--- src/rtl/wb_rr_arbiter.sv ---
// -----------------------------------------------------------------------------
// wb_rr_arbiter
//
// Round-robin arbiter that lets N_MASTER Wishbone masters share one slave.
// An owner is picked in IDLE (search starts one past the previous owner),
// registered into grant_o, and its request is then routed combinationally to
// the slave until it drops cyc. Every ownership change passes through at
// least one IDLE cycle.
//
// Optional feature (macro WB_ARB_TIMEOUT_EN):
//   A stall counter watches BUSY cycles with the strobe up and no ack/err.
//   On reaching TIMEOUT_CYCLES the arbiter drops the slave cycle, pulses the
//   owner's m_err_o for one cycle (ABORT) and then waits in RELEASE for the
//   owner to drop cyc. Without the macro there is no counter and a stalled
//   slave keeps the grant indefinitely.
//
// Ports:
//   clk, rstn_i              clock, asynchronous active-low reset
//   m_cyc_i/m_stb_i/m_we_i   per-master cycle, strobe, write enable
//   m_adr_i/m_dat_i          per-master address / write data, 32 bits each,
//                            master k at [32k+31:32k]
//   m_sel_i                  per-master byte selects, 4 bits each
//   m_ack_o/m_err_o          per-master acknowledge / error
//   m_dat_o                  read data, broadcast (always s_dat_i)
//   s_*_o                    shared slave request
//   s_ack_i/s_err_i/s_dat_i  slave response
//   grant_o                  one-hot owner, zero when idle
// -----------------------------------------------------------------------------
module wb_rr_arbiter #(
   parameter int N_MASTER       = 4,
   parameter int TIMEOUT_CYCLES = 255
) (
   input  logic                     clk,
   input  logic                     rstn_i,
   input  logic [N_MASTER-1:0]      m_cyc_i,
   input  logic [N_MASTER-1:0]      m_stb_i,
   input  logic [N_MASTER-1:0]      m_we_i,
   input  logic [32*N_MASTER-1:0]   m_adr_i,
   input  logic [32*N_MASTER-1:0]   m_dat_i,
   input  logic [4*N_MASTER-1:0]    m_sel_i,
   output logic [N_MASTER-1:0]      m_ack_o,
   output logic [N_MASTER-1:0]      m_err_o,
   output logic [31:0]              m_dat_o,
   output logic                     s_cyc_o,
   output logic                     s_stb_o,
   output logic                     s_we_o,
   output logic [31:0]              s_adr_o,
   output logic [31:0]              s_dat_o,
   output logic [3:0]               s_sel_o,
   input  logic                     s_ack_i,
   input  logic                     s_err_i,
   input  logic [31:0]              s_dat_i,
   output logic [N_MASTER-1:0]      grant_o
);

   localparam int IW = (N_MASTER > 1) ? $clog2(N_MASTER) : 1;

   typedef enum logic [1:0] {
      ST_IDLE    = 2'd0,
      ST_BUSY    = 2'd1,
      ST_ABORT   = 2'd2,
      ST_RELEASE = 2'd3
   } state_t;

   state_t              r_state;
   logic [N_MASTER-1:0] r_grant;
   logic [IW-1:0]       r_gidx;
   logic [IW-1:0]       r_last;

   // Routed request of the current owner (all zero when nobody owns the bus)
   logic                w_cyc;
   logic                w_stb;
   logic                w_we;
   logic [31:0]         w_adr;
   logic [31:0]         w_dat;
   logic [3:0]          w_sel;

   // Next-owner search
   logic                w_any;
   logic                w_hi_vld;
   logic [IW-1:0]       w_hi_idx;
   logic [IW-1:0]       w_lo_idx;
   logic [IW-1:0]       w_nidx;
   logic [N_MASTER-1:0] w_ngrant;

   logic                w_busy;
   logic                w_abort;

`ifdef WB_ARB_TIMEOUT_EN
   localparam int TW = $clog2(TIMEOUT_CYCLES + 1);
   logic [TW-1:0]       r_tmo;
`else
   logic                w_unused_tmo_cfg;
   assign w_unused_tmo_cfg = (TIMEOUT_CYCLES > 0);
`endif

   // -------------------------------------------------------------------------
   // Owner mux: r_grant is one-hot or zero, so at most one iteration hits.
   // -------------------------------------------------------------------------
   always_comb begin
      w_cyc = 1'b0;
      w_stb = 1'b0;
      w_we  = 1'b0;
      w_adr = '0;
      w_dat = '0;
      w_sel = '0;
      for (int m = 0; m < N_MASTER; m++) begin
         if (r_grant[m]) begin
            w_cyc = m_cyc_i[m];
            w_stb = m_stb_i[m];
            w_we  = m_we_i[m];
            w_adr = m_adr_i[m*32 +: 32];
            w_dat = m_dat_i[m*32 +: 32];
            w_sel = m_sel_i[m*4 +: 4];
         end
      end
   end

   // -------------------------------------------------------------------------
   // Round-robin search. The lowest requester strictly above r_last wins;
   // if there is none, the lowest requester at or below r_last wraps around.
   // Scanning downward lets the last hit be the lowest index.
   // -------------------------------------------------------------------------
   always_comb begin
      w_hi_vld = 1'b0;
      w_hi_idx = '0;
      w_lo_idx = '0;
      for (int m = N_MASTER-1; m >= 0; m--) begin
         if (m_cyc_i[m]) begin
            if (m > int'(r_last)) begin
               w_hi_vld = 1'b1;
               w_hi_idx = IW'(m);
            end else begin
               w_lo_idx = IW'(m);
            end
         end
      end
   end

   assign w_any    = |m_cyc_i;
   assign w_nidx   = w_hi_vld ? w_hi_idx : w_lo_idx;
   assign w_ngrant = N_MASTER'(1) << w_nidx;

   // -------------------------------------------------------------------------
   // State machine
   // -------------------------------------------------------------------------
   always_ff @(posedge clk or negedge rstn_i) begin
      if (!rstn_i) begin
         r_state <= ST_IDLE;
         r_grant <= '0;
         r_gidx  <= '0;
         r_last  <= IW'(N_MASTER-1);
`ifdef WB_ARB_TIMEOUT_EN
         r_tmo   <= '0;
`endif
      end else begin
         case (r_state)
            ST_IDLE: begin
               if (w_any) begin
                  r_grant <= w_ngrant;
                  r_gidx  <= w_nidx;
                  r_state <= ST_BUSY;
               end
            end

            ST_BUSY: begin
               if (!w_cyc) begin
                  // Owner released (an ack in this same cycle is still
                  // delivered by the combinational response path).
                  r_state <= ST_IDLE;
                  r_grant <= '0;
                  r_last  <= r_gidx;
`ifdef WB_ARB_TIMEOUT_EN
                  r_tmo   <= '0;
               end else if (s_ack_i || s_err_i) begin
                  r_tmo   <= '0;
               end else if (w_stb) begin
                  if (r_tmo == TW'(TIMEOUT_CYCLES-1)) begin
                     r_state <= ST_ABORT;
                  end
                  r_tmo <= r_tmo + 1'b1;
`endif
               end
            end

`ifdef WB_ARB_TIMEOUT_EN
            ST_ABORT: begin
               r_state <= ST_RELEASE;
               r_tmo   <= '0;
            end

            ST_RELEASE: begin
               // Grant is held so no one else sees the half-aborted slave
               // until the offending master lets go.
               if (!w_cyc) begin
                  r_state <= ST_IDLE;
                  r_grant <= '0;
                  r_last  <= r_gidx;
               end
            end
`endif

            default: begin
               r_state <= ST_IDLE;
               r_grant <= '0;
            end
         endcase
      end
   end

   // -------------------------------------------------------------------------
   // Outputs. The slave only sees a cycle while BUSY; ABORT/RELEASE and IDLE
   // keep it quiet. Reset forces r_state to IDLE asynchronously, which drops
   // s_cyc_o at once.
   // -------------------------------------------------------------------------
   assign w_busy  = (r_state == ST_BUSY);
   assign w_abort = (r_state == ST_ABORT);

   assign s_cyc_o = w_busy & w_cyc;
   assign s_stb_o = w_busy & w_stb;
   assign s_we_o  = w_busy & w_we;
   assign s_adr_o = w_busy ? w_adr : '0;
   assign s_dat_o = w_busy ? w_dat : '0;
   assign s_sel_o = w_busy ? w_sel : '0;

   assign m_ack_o = w_busy ? (r_grant & {N_MASTER{s_ack_i}}) : '0;
   assign m_err_o = w_busy  ? (r_grant & {N_MASTER{s_err_i}}) :
                    w_abort ? r_grant : '0;

   assign m_dat_o = s_dat_i;
   assign grant_o = r_grant;

endmodule

--- config.mk ---
export PLATFORM = asap7
export DESIGN_NAME = wb_rr_arbiter
export DESIGN_NICKNAME = d
export VERILOG_FILES = /design/src/rtl/wb_rr_arbiter.sv
export SDC_FILE = /design/constraint.sdc
export NUM_CORES = 1
export LEC_CHECK = 0
export BUFFER_PORTS_ARGS = -buffer_cell BUFx4_ASAP7_75t_R
export CAP_MARGIN = 20
export CORE_AREA = 1.2 1.2 13.8 14
export CORNER = TC
export DETAILED_ROUTE_END_ITERATION = 10
export DIE_AREA = 0 0 15 15.2
export GPL_TIMING_DRIVEN = 0
export PLACE_DENSITY = 0.73
export SYNTH_ARGS = -nofsm -noshare
export SYNTH_HDL_FRONTEND = slang
export SYNTH_SLANG_ARGS = --single-unit
--- constraint.sdc ---
# times in ps, capacitances in fF
create_clock -name clk -period 273 [get_ports clk]
set_input_delay 0 -clock clk [delete_from_list [all_inputs] [get_ports clk]]
set_output_delay 0 -clock clk [all_outputs]
set_load 5 [all_outputs]
--- asap7_excerpts/config.mk ---
# Some lines of asap7/config.mk
# A value set with ?= is a default, which the design's own settings replace.
export DONT_USE_CELLS          = *x1p*_ASAP7* *xp*_ASAP7*
export DONT_USE_CELLS          += SDF* ICG*
export MIN_ROUTING_LAYER       ?= M2
export MIN_CLK_ROUTING_LAYER   ?= M4
export MAX_ROUTING_LAYER       ?= M7
--- asap7_excerpts/tech.lef ---
# Some lines of asap7/lef/asap7_tech_1x_201209.lef
LAYER M1
  TYPE ROUTING ;
  DIRECTION VERTICAL ;
  PITCH 0.036 ;
  WIDTH 0.018 ;
END M1
LAYER M2
  TYPE ROUTING ;
  DIRECTION HORIZONTAL ;
  WIDTH 0.018 ;
  PITCH 0.045 0.036 ;
END M2
LAYER M3
  TYPE ROUTING ;
  DIRECTION VERTICAL ;
  PITCH 0.036 ;
  WIDTH 0.018 ;
END M3
LAYER M4
  TYPE ROUTING ;
  DIRECTION HORIZONTAL ;
  PITCH 0.048 ;
  WIDTH 0.024 ;
END M4
LAYER M5
  TYPE ROUTING ;
  DIRECTION VERTICAL ;
  PITCH 0.048 ;
  WIDTH 0.024 ;
END M5
LAYER M6
  TYPE ROUTING ;
  DIRECTION HORIZONTAL ;
  PITCH 0.064 ;
  WIDTH 0.032 ;
END M6
LAYER M7
  TYPE ROUTING ;
  DIRECTION VERTICAL ;
  PITCH 0.064 ;
  WIDTH 0.032 ;
  TYPE ROUTING ;
  DIRECTION VERTICAL ;
END M7
# Some lines of asap7/lef/asap7sc7p5t_28_R_1x_220121a.lef
SITE asap7sc7p5t
  CLASS CORE ;
  SIZE 0.054 BY 0.270 ;
END asap7sc7p5t
--- asap7_excerpts/setRC.tcl ---
# Some lines of asap7/setRC.tcl
# kohm/um and fF/um, for estimates until the routed wires are extracted.
set_layer_rc -layer M2 -resistance 4.62311E-02 -capacitance 1.84542E-01
set_layer_rc -layer M3 -resistance 3.63251E-02 -capacitance 1.53955E-01
set_layer_rc -layer M4 -resistance 2.03083E-02 -capacitance 1.89434E-01
set_layer_rc -layer M5 -resistance 1.93005E-02 -capacitance 1.71593E-01
set_layer_rc -layer M6 -resistance 1.18619E-02 -capacitance 1.76146E-01
set_layer_rc -layer M7 -resistance 1.25311E-02 -capacitance 1.47030E-01
set_wire_rc -signal -resistance 3.23151E-02 -capacitance 1.73323E-01
set_wire_rc -clock -resistance 5.13971E-02 -capacitance 1.44549E-01
--- asap7_excerpts/cells.lib ---
/* An excerpt, not the whole library; the values are those that the flow read. Cells: for some kinds
   of gate, the type with the most total area after synthesis of the first run. It also covers part
   of the worst setup path after layout of the first run. Delay tables are given for some arcs of
   that path, cut to the rows and columns near its slews and loads. Where several tables fit an
   arc's edges, the slowest sets its delay; tables that set no delay on this path are left out. The
   other tables are samples, cut to their first index points. Units and nominal conditions, the same
   in each file, are given once. Other cells, attributes and tables are omitted. */
/* asap7/lib/NLDM/asap7sc7p5t_AO_RVT_TT_nldm_211120.lib.gz */
library (asap7sc7p5t_AO_RVT_TT_nldm_211120) {
  delay_model : table_lookup;
  capacitive_load_unit (1,ff);
  leakage_power_unit : "1pW";
  time_unit : "1ps";
  voltage_unit : "1V";
  nom_temperature : 25;
  nom_voltage : 0.7;
  operating_conditions (PVT_0P7V_25C) {
    process : 1;
    temperature : 25;
    voltage : 0.7;
  }
  lu_table_template (delay_template_7x7_x1) {
    variable_1 : input_net_transition;
    variable_2 : total_output_net_capacitance;
  }
  power_lut_template (power_template_7x7_x1) {
    variable_1 : input_transition_time;
    variable_2 : total_output_net_capacitance;
  }
  cell (AO221x1_ASAP7_75t_R) {
    area : 0.1458;
    leakage_power () {
      value : 116.07;
    }
    pin (Y) {
      direction : output;
      function : "(A1 * A2) + (B1 * B2) + (C)";
      internal_power () {
        related_pin : "C";
        when : "(!A1 * !A2 * !B1 * !B2)";
        rise_power (power_template_7x7_x1) {
          index_1 ("5, 10");
          index_2 ("0.72, 1.44");
          values ( \
            "0.0990244, 0.103006", \
            "0.0966452, 0.100456" \
          );
        }
      }
    }
    pin (A1) {
      direction : input;
      capacitance : 0.47191;
    }
    pin (A2) {
      direction : input;
      capacitance : 0.437606;
    }
    pin (B1) {
      direction : input;
      capacitance : 0.517836;
    }
    pin (B2) {
      direction : input;
      capacitance : 0.484954;
    }
    pin (C) {
      direction : input;
      capacitance : 0.481658;
    }
  }
  cell (AO32x1_ASAP7_75t_R) {
    area : 0.11664;
    pin (Y) {
      direction : output;
      function : "(A1 * A2 * A3) + (B1 * B2)";
      timing () {
        related_pin : "A3";
        timing_sense : positive_unate;
        timing_type : combinational;
        when : "(A1 * A2 * B1 * !B2)";
        cell_fall (delay_template_7x7_x1) {
          index_1 ("10, 20");
          index_2 ("0.72, 1.44");
          values ( \
            "31.2542, 34.6926", \
            "33.9202, 37.3671" \
          );
        }
      }
    }
    pin (A1) {
      direction : input;
      capacitance : 0.502399;
    }
    pin (A2) {
      direction : input;
      capacitance : 0.416872;
    }
    pin (A3) {
      direction : input;
      capacitance : 0.465327;
    }
    pin (B1) {
      direction : input;
      capacitance : 0.443051;
    }
    pin (B2) {
      direction : input;
      capacitance : 0.401133;
    }
  }
}
/* asap7/lib/NLDM/asap7sc7p5t_INVBUF_RVT_TT_nldm_220122.lib.gz */
library (asap7sc7p5t_INVBUF_RVT_TT_nldm_211120) {
  lu_table_template (delay_template_7x7_x1) {
    variable_1 : input_net_transition;
    variable_2 : total_output_net_capacitance;
  }
  cell (BUFx2_ASAP7_75t_R) {
    area : 0.0729;
    leakage_power () {
      value : 136.426;
    }
    pin (Y) {
      direction : output;
      function : "A";
    }
    pin (A) {
      direction : input;
      capacitance : 0.534279;
    }
  }
  cell (BUFx4_ASAP7_75t_R) {
    area : 0.10206;
    pin (Y) {
      direction : output;
      function : "A";
      timing () {
        related_pin : "A";
        timing_sense : positive_unate;
        timing_type : combinational;
        cell_fall (delay_template_7x7_x1) {
          index_1 ("5, 10, 20");
          index_2 ("2.88, 5.76, 11.52");
          values ( \
            "26.2343, 29.8807, 35.8191", \
            "27.8941, 31.5193, 37.4587", \
            "31.4725, 35.1102, 41.0524" \
          );
        }
      }
    }
    pin (A) {
      direction : input;
      capacitance : 0.538751;
    }
  }
  cell (INVx2_ASAP7_75t_R) {
    area : 0.05832;
    pin (Y) {
      direction : output;
      function : "!A";
      timing () {
        related_pin : "A";
        timing_sense : negative_unate;
        timing_type : combinational;
        cell_fall (delay_template_7x7_x1) {
          index_1 ("20, 40, 80");
          index_2 ("2.88, 5.76");
          values ( \
            "12.9774, 18.1067", \
            "17.2747, 24.2315", \
            "22.9061, 32.6405" \
          );
        }
      }
    }
    pin (A) {
      direction : input;
      capacitance : 1.19281;
    }
  }
}
/* asap7/lib/NLDM/asap7sc7p5t_SEQ_RVT_TT_nldm_220123.lib */
library (asap7sc7p5t_SEQ_RVT_TT_nldm_220123) {
  lu_table_template (delay_template_7x7) {
    variable_1 : input_net_transition;
    variable_2 : total_output_net_capacitance;
  }
  cell (DFFASRHQNx1_ASAP7_75t_R) {
    area : 0.37908;
    leakage_power () {
      value : 288.555;
    }
    pin (QN) {
      direction : output;
      function : "IQN";
      timing () {
        related_pin : "CLK";
        timing_sense : non_unate;
        timing_type : rising_edge;
        cell_rise (delay_template_7x7) {
          index_1 ("5, 10, 20");
          index_2 ("2.88, 5.76, 11.52");
          values ( \
            "65.0016, 79.1087, 103.387", \
            "66.7304, 80.8384, 105.117", \
            "70.0939, 84.197, 108.496" \
          );
        }
      }
    }
    pin (CLK) {
      direction : input;
      capacitance : 0.462899;
    }
    pin (D) {
      direction : input;
      capacitance : 0.561679;
    }
    pin (RESETN) {
      direction : input;
      capacitance : 0.73979;
    }
    pin (SETN) {
      direction : input;
      capacitance : 1.07945;
    }
    ff (IQN,IQNN) {
      clear : "!SETN";
      clocked_on : "CLK";
      next_state : "!D";
      preset : "!RESETN";
    }
  }
}
/* asap7/lib/NLDM/asap7sc7p5t_SIMPLE_RVT_TT_nldm_211120.lib.gz */
library (asap7sc7p5t_SIMPLE_RVT_TT_nldm_211120) {
  power_lut_template (power_template_7x7_x1) {
    variable_1 : input_transition_time;
    variable_2 : total_output_net_capacitance;
  }
  cell (OR2x2_ASAP7_75t_R) {
    area : 0.08748;
    leakage_power () {
      value : 150.186;
    }
    pin (Y) {
      direction : output;
      function : "(A) + (B)";
      internal_power () {
        related_pin : "B";
        rise_power (power_template_7x7_x1) {
          index_1 ("5, 10, 20");
          index_2 ("1.44, 2.88");
          values ( \
            "0.171217, 0.179948", \
            "0.167326, 0.175991", \
            "0.158962, 0.165154" \
          );
        }
      }
    }
    pin (A) {
      direction : input;
      capacitance : 0.506717;
    }
    pin (B) {
      direction : input;
      capacitance : 0.520764;
    }
  }
}
* The excerpt's cells in the synthesized netlist of the first run
** Instances and area
- AO221x1 :: number 71, area of all instances 10.352 µm²
- AO32x1 :: number 73, area of all instances 8.515 µm²
- OR2x2 :: number 72, area of all instances 6.299 µm²
- BUFx2 :: number 76, area of all instances 5.540 µm²
- DFFASRHQNx1 :: number 9, area of all instances 3.412 µm²
- INVx2 :: number 1, area of all instances 0.058 µm²
- other types (18) :: number 57, area of all instances 4.884 µm²
- total :: number 359, area of all instances 39.060 µm²

* Slew, load and delay along the final worst setup path of the first run
Extracted parasitics: loads include the wires, and delays are computed at the effective capacitance, not at the whole load.
** Start of the path
- Path type :: register to output
- Launch clock arrival :: 46.7 ps
** Arcs
- DFFASRHQNx1 :: pins CLK->QN, edges rise->rise, input wire delay 0.0 ps, input transition 14.0 ps, fanout 3, load capacitance 3.17 fF, arc delay 69.3 ps, arrival at the output 116.0 ps
- INVx2 :: pins A->Y, edges rise->fall, input wire delay 0.4 ps, input transition 42.4 ps, fanout 4, load capacitance 4.17 fF, arc delay 20.6 ps, arrival at the output 137.0 ps
- BUFx6f :: pins A->Y, edges fall->fall, input wire delay 0.3 ps, input transition 24.9 ps, fanout 5, load capacitance 8.29 fF, arc delay 26.0 ps, arrival at the output 163.3 ps
- BUFx4f :: pins A->Y, edges fall->fall, input wire delay 0.8 ps, input transition 15.8 ps, fanout 10, load capacitance 6.39 fF, arc delay 24.6 ps, arrival at the output 188.7 ps
- AO221x1 :: pins A1->Y, edges fall->fall, input wire delay 1.1 ps, input transition 16.4 ps, fanout 1, load capacitance 0.87 fF, arc delay 32.0 ps, arrival at the output 221.7 ps
- AO32x1 :: pins A3->Y, edges fall->fall, input wire delay 0.1 ps, input transition 13.1 ps, fanout 1, load capacitance 0.66 fF, arc delay 31.8 ps, arrival at the output 253.6 ps
- BUFx4 :: pins A->Y, edges fall->fall, input wire delay 0.0 ps, input transition 11.3 ps, fanout 1, load capacitance 5.29 fF, arc delay 31.1 ps, arrival at the output 284.8 ps
** End of the path
- Arrival time :: 285.4 ps
- Required time :: 273.0 ps
- Setup slack :: -12.4 ps

==> results of run 1 <==
-- path summary, 6_finish.rpt --
kind | start | endpoint | slack [ps] | cells past startpoint
worst max-delay path | grant_o[1] | s_dat_o[19] | -12 | 6
worst min-delay path | rstn_i | grant_o[1] | 5 | 4
worst max register to register | grant_o[2] | grant_o[1] | 4 | 8
worst min register to register | r_gidx[1] | r_gidx[1] | 71 | 2
max in group asynchronous | rstn_i | r_last[0] | 237 | 4
min in group clk | m_cyc_i[2] | grant_o[2] | 15 | 5
-- layout make-up --
class                           count  area share [%]
Timing Repair Buffer              425            49.7
Multi-Input combinational cell    257            32.7
Buffer                             78            9.05
Sequential cell                     9            3.80
Tap cell                           92            2.99
Inverter                           13           0.845
Tie cell                            9           0.439
Clock buffer                        4           0.423
Timing Repair inverter              1           0.130
-- worst max-delay path, cell delays in order (launching register included) --
cell         delay (ps)
DFFASRHQNx1          69
INVx2                21
BUFx6f               26
BUFx4f               25
AO221x1              32
AO32x1               32
BUFx4                31
-- cells in the mapped netlist, drive strengths merged --
library cell / number
BUF: 79
AO32: 73
OR2: 72
AO221: 71
INV: 13
DFFASRHQN: 9
AND3: 8
AO21: 7
AND2: 5
NAND2: 4
NOR2: 3
OA21: 3
AO22: 2
OAI21: 2
OAI22: 2
OR3: 2
AOI21: 1
OA211: 1
OR4: 1
TIEHI: 1
-- flip-flops by register name (all words and copies together), names as in the netlist --
register / cells
r_last: 2
r_gidx: 2
grant_o: 4
r_state: 1
-- cells by family after synthesis --
| family | count (synthesis) | share of synthesized area, % |
|---|---|---|
| compound gates | 162 | 53.3 |
| buf+inv | 92 | 16.6 |
| flops | 9 | 8.73 |
| other cells | 1 | 0.112 |
| simple gates | 95 | 21.3 |
-- power groups by stage --
stage,clock [mW],sequential (mW),combinational [mW]
finish,0.0363,0.0827,2.20
global route,0.0383,0.0837,2.26
CTS,0.0366,0.0827,2.04
detailed placement,0,0.0845,1.92
global placement,0,0.0841,1.91
floorplan,0,0.0829,1.26
-- layer usage --
| layer | part of all wire [%] | vias up | track usage, % |
|---|---|---|---|
| M1 | - | 2315 | - |
| M2 | 29 | 3257 | 24.7 |
| M3 | 40 | 784 | 23.3 |
| M4 | 18 | 238 | 8.81 |
| M5 | 12 | 2 | 8.28 |
| M6 | 0 | 2 | 0 |
| M7 | 0 | - | 0 |
-- through the flow --
step | cell area, µm² | instances | hold slack [ps] | utilization, %
4_1_cts | 86.4 | 878 | 4.79 | 55.5
2_1_floorplan | 39.4 | 367 | -26.7 | -
6_report | 89.7 | 888 | 4.88 | 57.7
3_3_place_gp | 83.1 | 861 | 2.80 | 53.4
3_5_place_dp | 83.1 | 861 | 3.24 | 53.4
5_1_grt | 89.7 | 888 | 5.56 | 57.7
-- timing repair --
action / 4_1_cts / 5_1_grt
endpoints found under the hold margin: 9 / 0
resized for setup: 80 / 77
setup buffers: 9 / 6
pin swaps: 3 / 16
gates cloned: 2 / 4
setup endpoints to repair: 73 / 71
hold buffers: 3 / 0
==> results_dict.tcl, run 1 <==
set metrics [dict create \
    status "complete, but fails checks" \
    failed_checks "setup timing" \
    p_leak_nw 102 \
    dr.pass1.iters 4 \
    finalCriticalPeriod_ps 285 \
    fin_skew_ps 1.61 \
    grt_pass1_wl_um 3720 \
    syn_area_per_cell_um2 0.109 \
    yosys.area.top_type_share_pct 26.5 \
    cts_root_buf "BUFx4" \
    io_buffers 402 \
    synth-seq-cells 9 \
    layout_common_cells "BUFx4, AO32x1, OR2x2, AO221x1, BUFx2" \
    yosys.area.top_type "AO221x1" \
    nets 1117 \
    drive_gt1_share_pct 74.7 \
    slew_violations 0 \
    drt_iter0_markers 292 \
    hpwlAfterDp_um 2270 \
    core.rowCount 46 \
    htreeDepth 1 \
    seq_area_frac_synth_pct 8.73 \
    final_common_cell "BUFx4" \
    p_seq_share_pct 3.6 \
    relSlewSlack_pct 82.0 \
    pre_cts_slack_ps -15.0 \
    p_int_mw 1.23 \
    cap_violations 0 \
    die_h_um 15.2 \
    setup_viol 50 \
    drtAntennaViolNets 0 \
    clkSinkCount 9 \
    regArea_um2 3.41 \
    initial_core_util_pct 25.1 \
    wl_m2_um 790 \
    routed_wl_um 2680 \
    syn_area_um2 39.1 \
    tritoncts "built" \
    dieArea_um2 228 \
    combPwrFrac_pct 94.9 \
    endpoint_kind "primary output" \
    p_sw_share_pct 47.1 \
    grt_pass1_vias 6365 \
    path_max_fanout 10 \
    final-hold-violation-count 0 \
    clock_power_share_pct 1.6 \
    ir_worst_vdd_mv 5.42 \
    finalPower_mw 2.31 \
    wl_m4_um 493 \
    synthTopCellsByArea "AO221x1, AO32x1, OR2x2, BUFx2, DFFASRHQNx1" \
    grt_usage_pct 13.1 \
    drt-vias-per-instance 7.43 \
    crit_arrival_ps 285 \
    drt-wirelength-per-cell_um 3.02 \
    multi_input_area_um2 29.3 \
    drc_errors 0 \
    setup_ws_ps -12.4 \
    crit_type "reg2out" \
    gp_congestion 0.657 \
    path_clk_slew_ps 14 \
    clock_latency_ps 47 \
    critical_path_required_ps 273 \
    die_w_um 15 \
    vias 6598 \
    m3_length_um 1080 \
    min_path_type "in2async" \
    grt_setup_unrepaired "true" \
    numCtsBuffers 3 \
    synthCells 359 \
    fin_crit_sh_pct 105 \
    worst_slew_pin_slew_ps 57.7 \
    gr-total-overflow 0 \
    fmax_mhz 3500 \
    core_region_area_um2 156 \
    fillCellCount 860 \
    tns_ps -431 \
    io_pins 435 \
    p_per_area_mw_per_mm2 25800 \
    worstSetupStartpointType "register" \
    cts_max_path_buffers 2 \
    power.switching_mw 1.09 \
    grt_max_degree 11 \
    synth_warnings 1 \
    n_antenna_cell 0 \
    ys_types 24 \
    area_growth_pct 130 \
]
(Power assumes the default switching activity.)
==> run 2, diff against run 1 <==
Clock period 273 ps to 350 ps, I/O delays scaled along.
==> run 2 against run 1 <==
Against the previous run:
- the flow now finishes without violations
- core utilization fell by 3.9 points
- sequential share of layout area rose by 0.27 points
- total power down 31%
==> results_dict.tcl, run 2 (same netlist as run 1, synthesis figures left out) <==
set metrics [dict create \
    status "finished, final reports clean" \
    area_growth_pct 114 \
    slew_violations 0 \
    cap_violations 0 \
    fmax_mhz 2980 \
    ir_worst_vdd_mv 3.76 \
    finalCriticalPeriod_ps 336 \
    vias 6498 \
    io_pins 435 \
    post-route-util_pct 53.8 \
    cp_top_family "buffers and inverters" \
    drt-vias-per-instance 7.49 \
    die_w_um 15 \
    setup_viol 0 \
    path_max_fanout 10 \
    fin_crit_sh_pct 95.9 \
    hpwlAfterDp_um 2270 \
    die_h_um 15.2 \
    final_area_um2 83.7 \
    worstReg2RegEnd "grant_o[1]" \
    n_antenna_cell 0 \
    gr-total-overflow 0 \
    endpoint_kind "primary output" \
    min_path_type "in2async" \
    worstSetupStartpointType "register" \
    cp_slowest_cell "DFFASRHQNx1" \
    grt_pass1_wl_um 3670 \
    pre_cts_slack_ps 62.0 \
    dr.pass1.iters 4 \
    cts_setup_buffers 0 \
    grt_max_degree 11 \
    m3_length_um 1050 \
    htreeDepth 1 \
    worst_slew_pin_slew_ps 80.8 \
    rr_startpoint "grant_o[3]" \
    p_per_area_mw_per_mm2 19000 \
    cts_max_path_buffers 2 \
    relSlewSlack_pct 74.8 \
    cts_root_buf "BUFx4" \
    wl_m4_um 485 \
    drc_errors 0 \
    grt_usage_pct 12.9 \
    core.rowCount 46 \
    numCtsBuffers 3 \
    largest_reg_flops 4 \
    critical_path_required_ps 350 \
    final_common_cell "BUFx4" \
    path_cells "BUFx3 > INVx1 > BUFx2 > AO221x1 > AO32x1 > BUFx4" \
    io_buffers 402 \
    final-hold-violation-count 0 \
    drt-wirelength-per-cell_um 3.00 \
    place_area_um2 83.1 \
    path_clk_slew_ps 14 \
    whs_ps 5.21 \
    grt_setup_unrepaired "false" \
    drt_iter0_markers 247 \
    crit_arrival_ps 336 \
    critical_path_buf_inv_count 4 \
    drtAntennaViolNets 0 \
    routed_wl_um 2610 \
    core_region_area_um2 156 \
    fin_skew_ps 1.64 \
    initial_core_util_pct 25.1 \
    tns_ps 0 \
    grt_pass1_vias 6290 \
    regToRegSetupSlack_ps 101 \
    layout_common_cells "BUFx4, BUFx2, AO32x1, OR2x2, AO221x1" \
    dieArea_um2 228 \
    gp_congestion 0.657 \
    clock_latency_ps 47 \
    tritoncts "built" \
    slowest_delay_ps 61 \
    fillCellCount 863 \
    clkSinkCount 9 \
    wl_m2_um 756 \
    p_leak_nw 87.8 \
    drive_gt1_share_pct 73.6 \
    crit_type "reg2out" \
    setup_ws_ps 14.2 \
    nets 1097 \
    reg2reg_depth 6 \
]
==> run 2: changes by cell type in the layout (fill, tap and decap cells not counted), moves of 3 or more <==
cell | before | now
BUFx2 | 47 | 80
BUFx3 | 24 | 2
BUFx12f | 7 | 0
BUFx4 | 379 | 405
BUFx6f | 40 | 1
INVx1 | 8 | 11
BUFx4f | 10 | 0
==> run 2: routing by layer <==
layer / up-vias / part of all wire (%) / global-route usage, %
M5: 2 / 12 / 8.28
M4: 236 / 19 / 8.56
M6: 2 / 0 / 0
M7: - / 0 / 0
M2: 3188 / 29 / 24.4
M1: 2275 / - / -
M3: 795 / 40 / 22.9
==> run 2: final cells by class <==
class	count	area [µm²]	area share (%)
Buffer	79	5.86	7.00
Clock buffer	4	0.379	0.453
Inverter	13	0.612	0.731
Multi-Input combinational cell	257	29.1	34.8
Sequential cell	9	3.41	4.08
Tap cell	92	2.68	3.20
Tie cell	9	0.394	0.470
Timing Repair Buffer	405	41.2	49.3
==> run 2: how the worst max path moves through the flow <==
stage                from          to  slack (ps)  depth (start not counted)
6_report       grant_o[2]  s_adr_o[3]          14                          6
5_1_grt        grant_o[2]  s_adr_o[3]         0.5                          6
4_1_cts        grant_o[2]  s_adr_o[3]          11                          6
3_5_place_dp   grant_o[2]  s_adr_o[3]          62                          6
3_3_place_gp   grant_o[2]  s_adr_o[3]          63                          6
2_1_floorplan  grant_o[3]  grant_o[1]         104                          6
==> run 2: what timing repair did <==
item,in CTS,in global routing
hold buffers,3,0
endpoints found under the hold margin,9,0
resized for setup,0,0
endpoints found under the setup margin,0,0
==> run 2: through the flow <==
step	cells	total power [mW]
final	868	1.59
after global placement	861	1.55
after detailed placement	861	1.56
after floorplan	367	1.05
after CTS	868	1.59
after global routing	868	1.64
==> run 2: worst register-to-register path: cells and delay by family, from the launching register on <==
kind	cells	stage delay (ps)
flops	1	80
simple gates	1	31
compound gates	3	94
buf+inv	2	41
==> run 2: power by group <==
| part | internal, mW | switching [mW] | leakage (nW) |
|---|---|---|---|
| registers | 0.0519 | 0.0133 | 1.50 |
| clock network | 0.0181 | 0.0101 | 0.426 |
| logic | 0.725 | 0.774 | 85.9 |
==> run 3, diff against run 2 <==
Settings changed: ABC_AREA set to 1, CORE_AREA 1.2 1.2 13.8 14 to 1.5 1.5 13.6 13.8, DIE_AREA 0 0 15 15.2 to 0 0 15.1 15.3, PLACE_DENSITY 0.73 to 0.86.
==> run 3 against run 2 <==
Against the previous run:
- total power up 17%
- wire length is 7.1% higher
- combinational power up 18%
- non-clock buffer count up 9
- clock skew increased by 0.090 ps
==> results_dict.tcl, run 3 <==
set metrics [dict create \
    crit_type "reg2out" \
    async_flop_share_pct 100 \
    final-hold-violation-count 0 \
    gr-total-overflow 0 \
    fin_crit_sh_pct 89.2 \
    core_region_area_um2 146 \
    yosys.area.top_type "OAI21x1" \
    gp_congestion 0.653 \
    use_m3_pct 23.6 \
    core.rowCount 45 \
    hold_end "grant_o[2]" \
    rr_startpoint "grant_o[1]" \
    worstReg2RegEnd "grant_o[1]" \
    relSlewSlack_pct 76.1 \
    ir_worst_vdd_mv 4.22 \
    regArea_um2 3.41 \
    cp_top_family "buffers and inverters" \
    multi_input_area_um2 40.2 \
    cts_max_path_buffers 2 \
    path_clk_slew_ps 14 \
    synth_fa_ha_area_share_pct 0 \
    min_from "m_cyc_i[1]" \
    synth-seq-cells 9 \
    initial_core_util_pct 35.3 \
    vias 7079 \
    area_growth_pct 86.1 \
    yosys_most_used_dff "DFFASRHQNx1" \
    die_h_um 15.3 \
    drc_errors 0 \
    tns_ps 0 \
    crit_arrival_ps 312 \
    tritoncts "built" \
    htreeDepth 1 \
    synthTopCellsByArea "OAI21x1, AO221x1, AOI21x1, BUFx2, DFFASRHQNx1" \
    ys_types 23 \
    cap_violations 0 \
    cts_setup_buffers 0 \
    dr.pass1.iters 6 \
    slew_violations 0 \
    post_cts_resize_count 0 \
    critical_path_required_ps 350 \
    dieArea_um2 231 \
    p_leak_nw 90.2 \
    fillCellCount 828 \
    endpoint_kind "primary output" \
    synth_compound_area_share_pct 72.1 \
    p_per_area_mw_per_mm2 19300 \
    use_m4_pct 9.49 \
    slowest_delay_ps 76 \
    drt_iter0_markers 220 \
    fin_skew_ps 1.73 \
    seq_area_frac_synth_pct 6.60 \
    setup_viol 0 \
    grt_max_degree 11 \
    critical_path_buf_inv_count 3 \
    synth_warnings 1 \
    grt_pass1_wl_um 3950 \
    whs_path_depth 4 \
    clock_latency_ps 47 \
    hpwlAfterDp_um 2420 \
    synth-simple-area-share_pct 5.78 \
    drt-wirelength-per-cell_um 2.93 \
    drtAntennaViolNets 0 \
    syn_area_per_cell_um2 0.116 \
    final_common_cell "BUFx4" \
    top_usage_layer "M2" \
    cts_hold_buf 3 \
    min_path_type "in2reg" \
    numCtsBuffers 3 \
    synth_most_common_cell "OAI21x1" \
    layout_common_cells "BUFx4, OAI21x1, AOI21x1, AO221x1, BUFx2" \
    fmax_mhz 3200 \
    clkSinkCount 9 \
    grt_pass1_vias 6561 \
    worst_slew_pin_slew_ps 76.4 \
    synthCells 447 \
    routed_wl_um 2790 \
    io_pins 435 \
    drt-vias-per-instance 7.43 \
    grt_use_m2_pct 26.9 \
    nets 1184 \
    die_w_um 15.1 \
    yosys.area.top_type_share_pct 34.1 \
    drive_gt1_share_pct 58.7 \
    finalCriticalPeriod_ps 312 \
    synth_common_cells "OAI21x1, AOI21x1, AO221x1" \
    synth_comb_area_leader "compound AO/OA/AOI/OAI gates" \
    cts_root_buf "BUFx4" \
    io_buffers 401 \
    grt_setup_unrepaired "false" \
    largest_reg_flops 4 \
    n_antenna_cell 0 \
    syn_area_um2 51.7 \
    path_max_fanout 10 \
    synth_xor_area_share_pct 0 \
    status "finished, final reports clean" \
    regToRegSetupSlack_ps 121 \
    grt_usage_pct 13.8 \
    worstSetupStartpointType "register" \
    reg2reg_depth 7 \
    path_cells "INVx2 > NOR2x2 > BUFx2 > AO221x1 > OAI21x1 > AOI21x1 > BUFx4" \
    cp_slowest_cell "DFFASRHQNx1" \
    whs_ps 2.49 \
]
[run 3: changes by cell type after synthesis, moves of 5 or more]
cell     change
NOR2x1       +5
AO32x1      -73
OAI21x1    +149
BUFx2       -13
OR2x2       -72
BUFx5        +5
BUFx3       +13
NAND2x1      +5
AOI21x1     +76
[run 3: per-stage QoR]
step | cell area [µm²] | power (mW) | utilization, % | setup slack, ps | instances
global placement | 95.6 | 1.83 | 65.3 | 88.2 | 946
CTS | 96.2 | 1.87 | 65.7 | 33.6 | 953
finish | 96.2 | 1.86 | 65.7 | 37.7 | 953
global route | 96.2 | 1.94 | 65.7 | 23.4 | 953
detailed placement | 95.6 | 1.84 | 65.3 | 85.0 | 946
floorplan | 52.0 | 1.33 | - | 120 | 455
[run 3: worst max path at each step]
stage                    start    endpoint  slack (ps)  cells after the start
finish              grant_o[1]      s_we_o          38                      7
global placement    grant_o[1]      s_we_o          88                      7
CTS                 grant_o[1]      s_we_o          34                      7
global route        grant_o[1]      s_we_o          23                      7
detailed placement  grant_o[1]      s_we_o          85                      7
floorplan           grant_o[0]  grant_o[3]         120                      7
[run 3: worst register-to-register path, stage delays in order (launching register included)]
cell         delay (ps)
DFFASRHQNx1          76
INVx2                26
AOI21x1              18
NAND2x1              18
AOI21x1              16
AOI21x1              28
INVx2                16
OAI21x1              14
[run 3: cell type report]
cell class,count,share of cell area [%]
Clock buffer,4,0.394
Multi-Input combinational cell,334,41.8
Tap cell,90,2.73
Inverter,14,0.773
Sequential cell,9,3.55
Tie cell,9,0.409
Buffer,89,7.52
Timing Repair Buffer,404,42.8
[run 3: power by group]
| part | total [mW] | internal, mW | switching (mW) | leakage, nW |
|---|---|---|---|---|
| clock network | 0.0284 | 0.0181 | 0.0103 | 0.426 |
| logic | 1.77 | 0.731 | 1.04 | 88.3 |
| registers | 0.0631 | 0.0497 | 0.0135 | 1.50 |
| total | 1.86 | 0.799 | 1.06 | 90.2 |
[run 3: cell families (layout without fill, tap and decap cells)]
group,Yosys count,in the layout
compound gates,303,303
buf+inv,103,511
simple gates,31,31
flops,9,9
other cells,1,9
[run 3: per-layer routing]
layer | part of all wire, % | up-vias | wire length, µm
M1 | - | 2513 | -
M2 | 29 | 3487 | 818
M3 | 39 | 801 | 1080
M4 | 19 | 278 | 537
M5 | 13 | 0 | 351
M6 | 0 | 0 | 0
M7 | 0 | - | 0
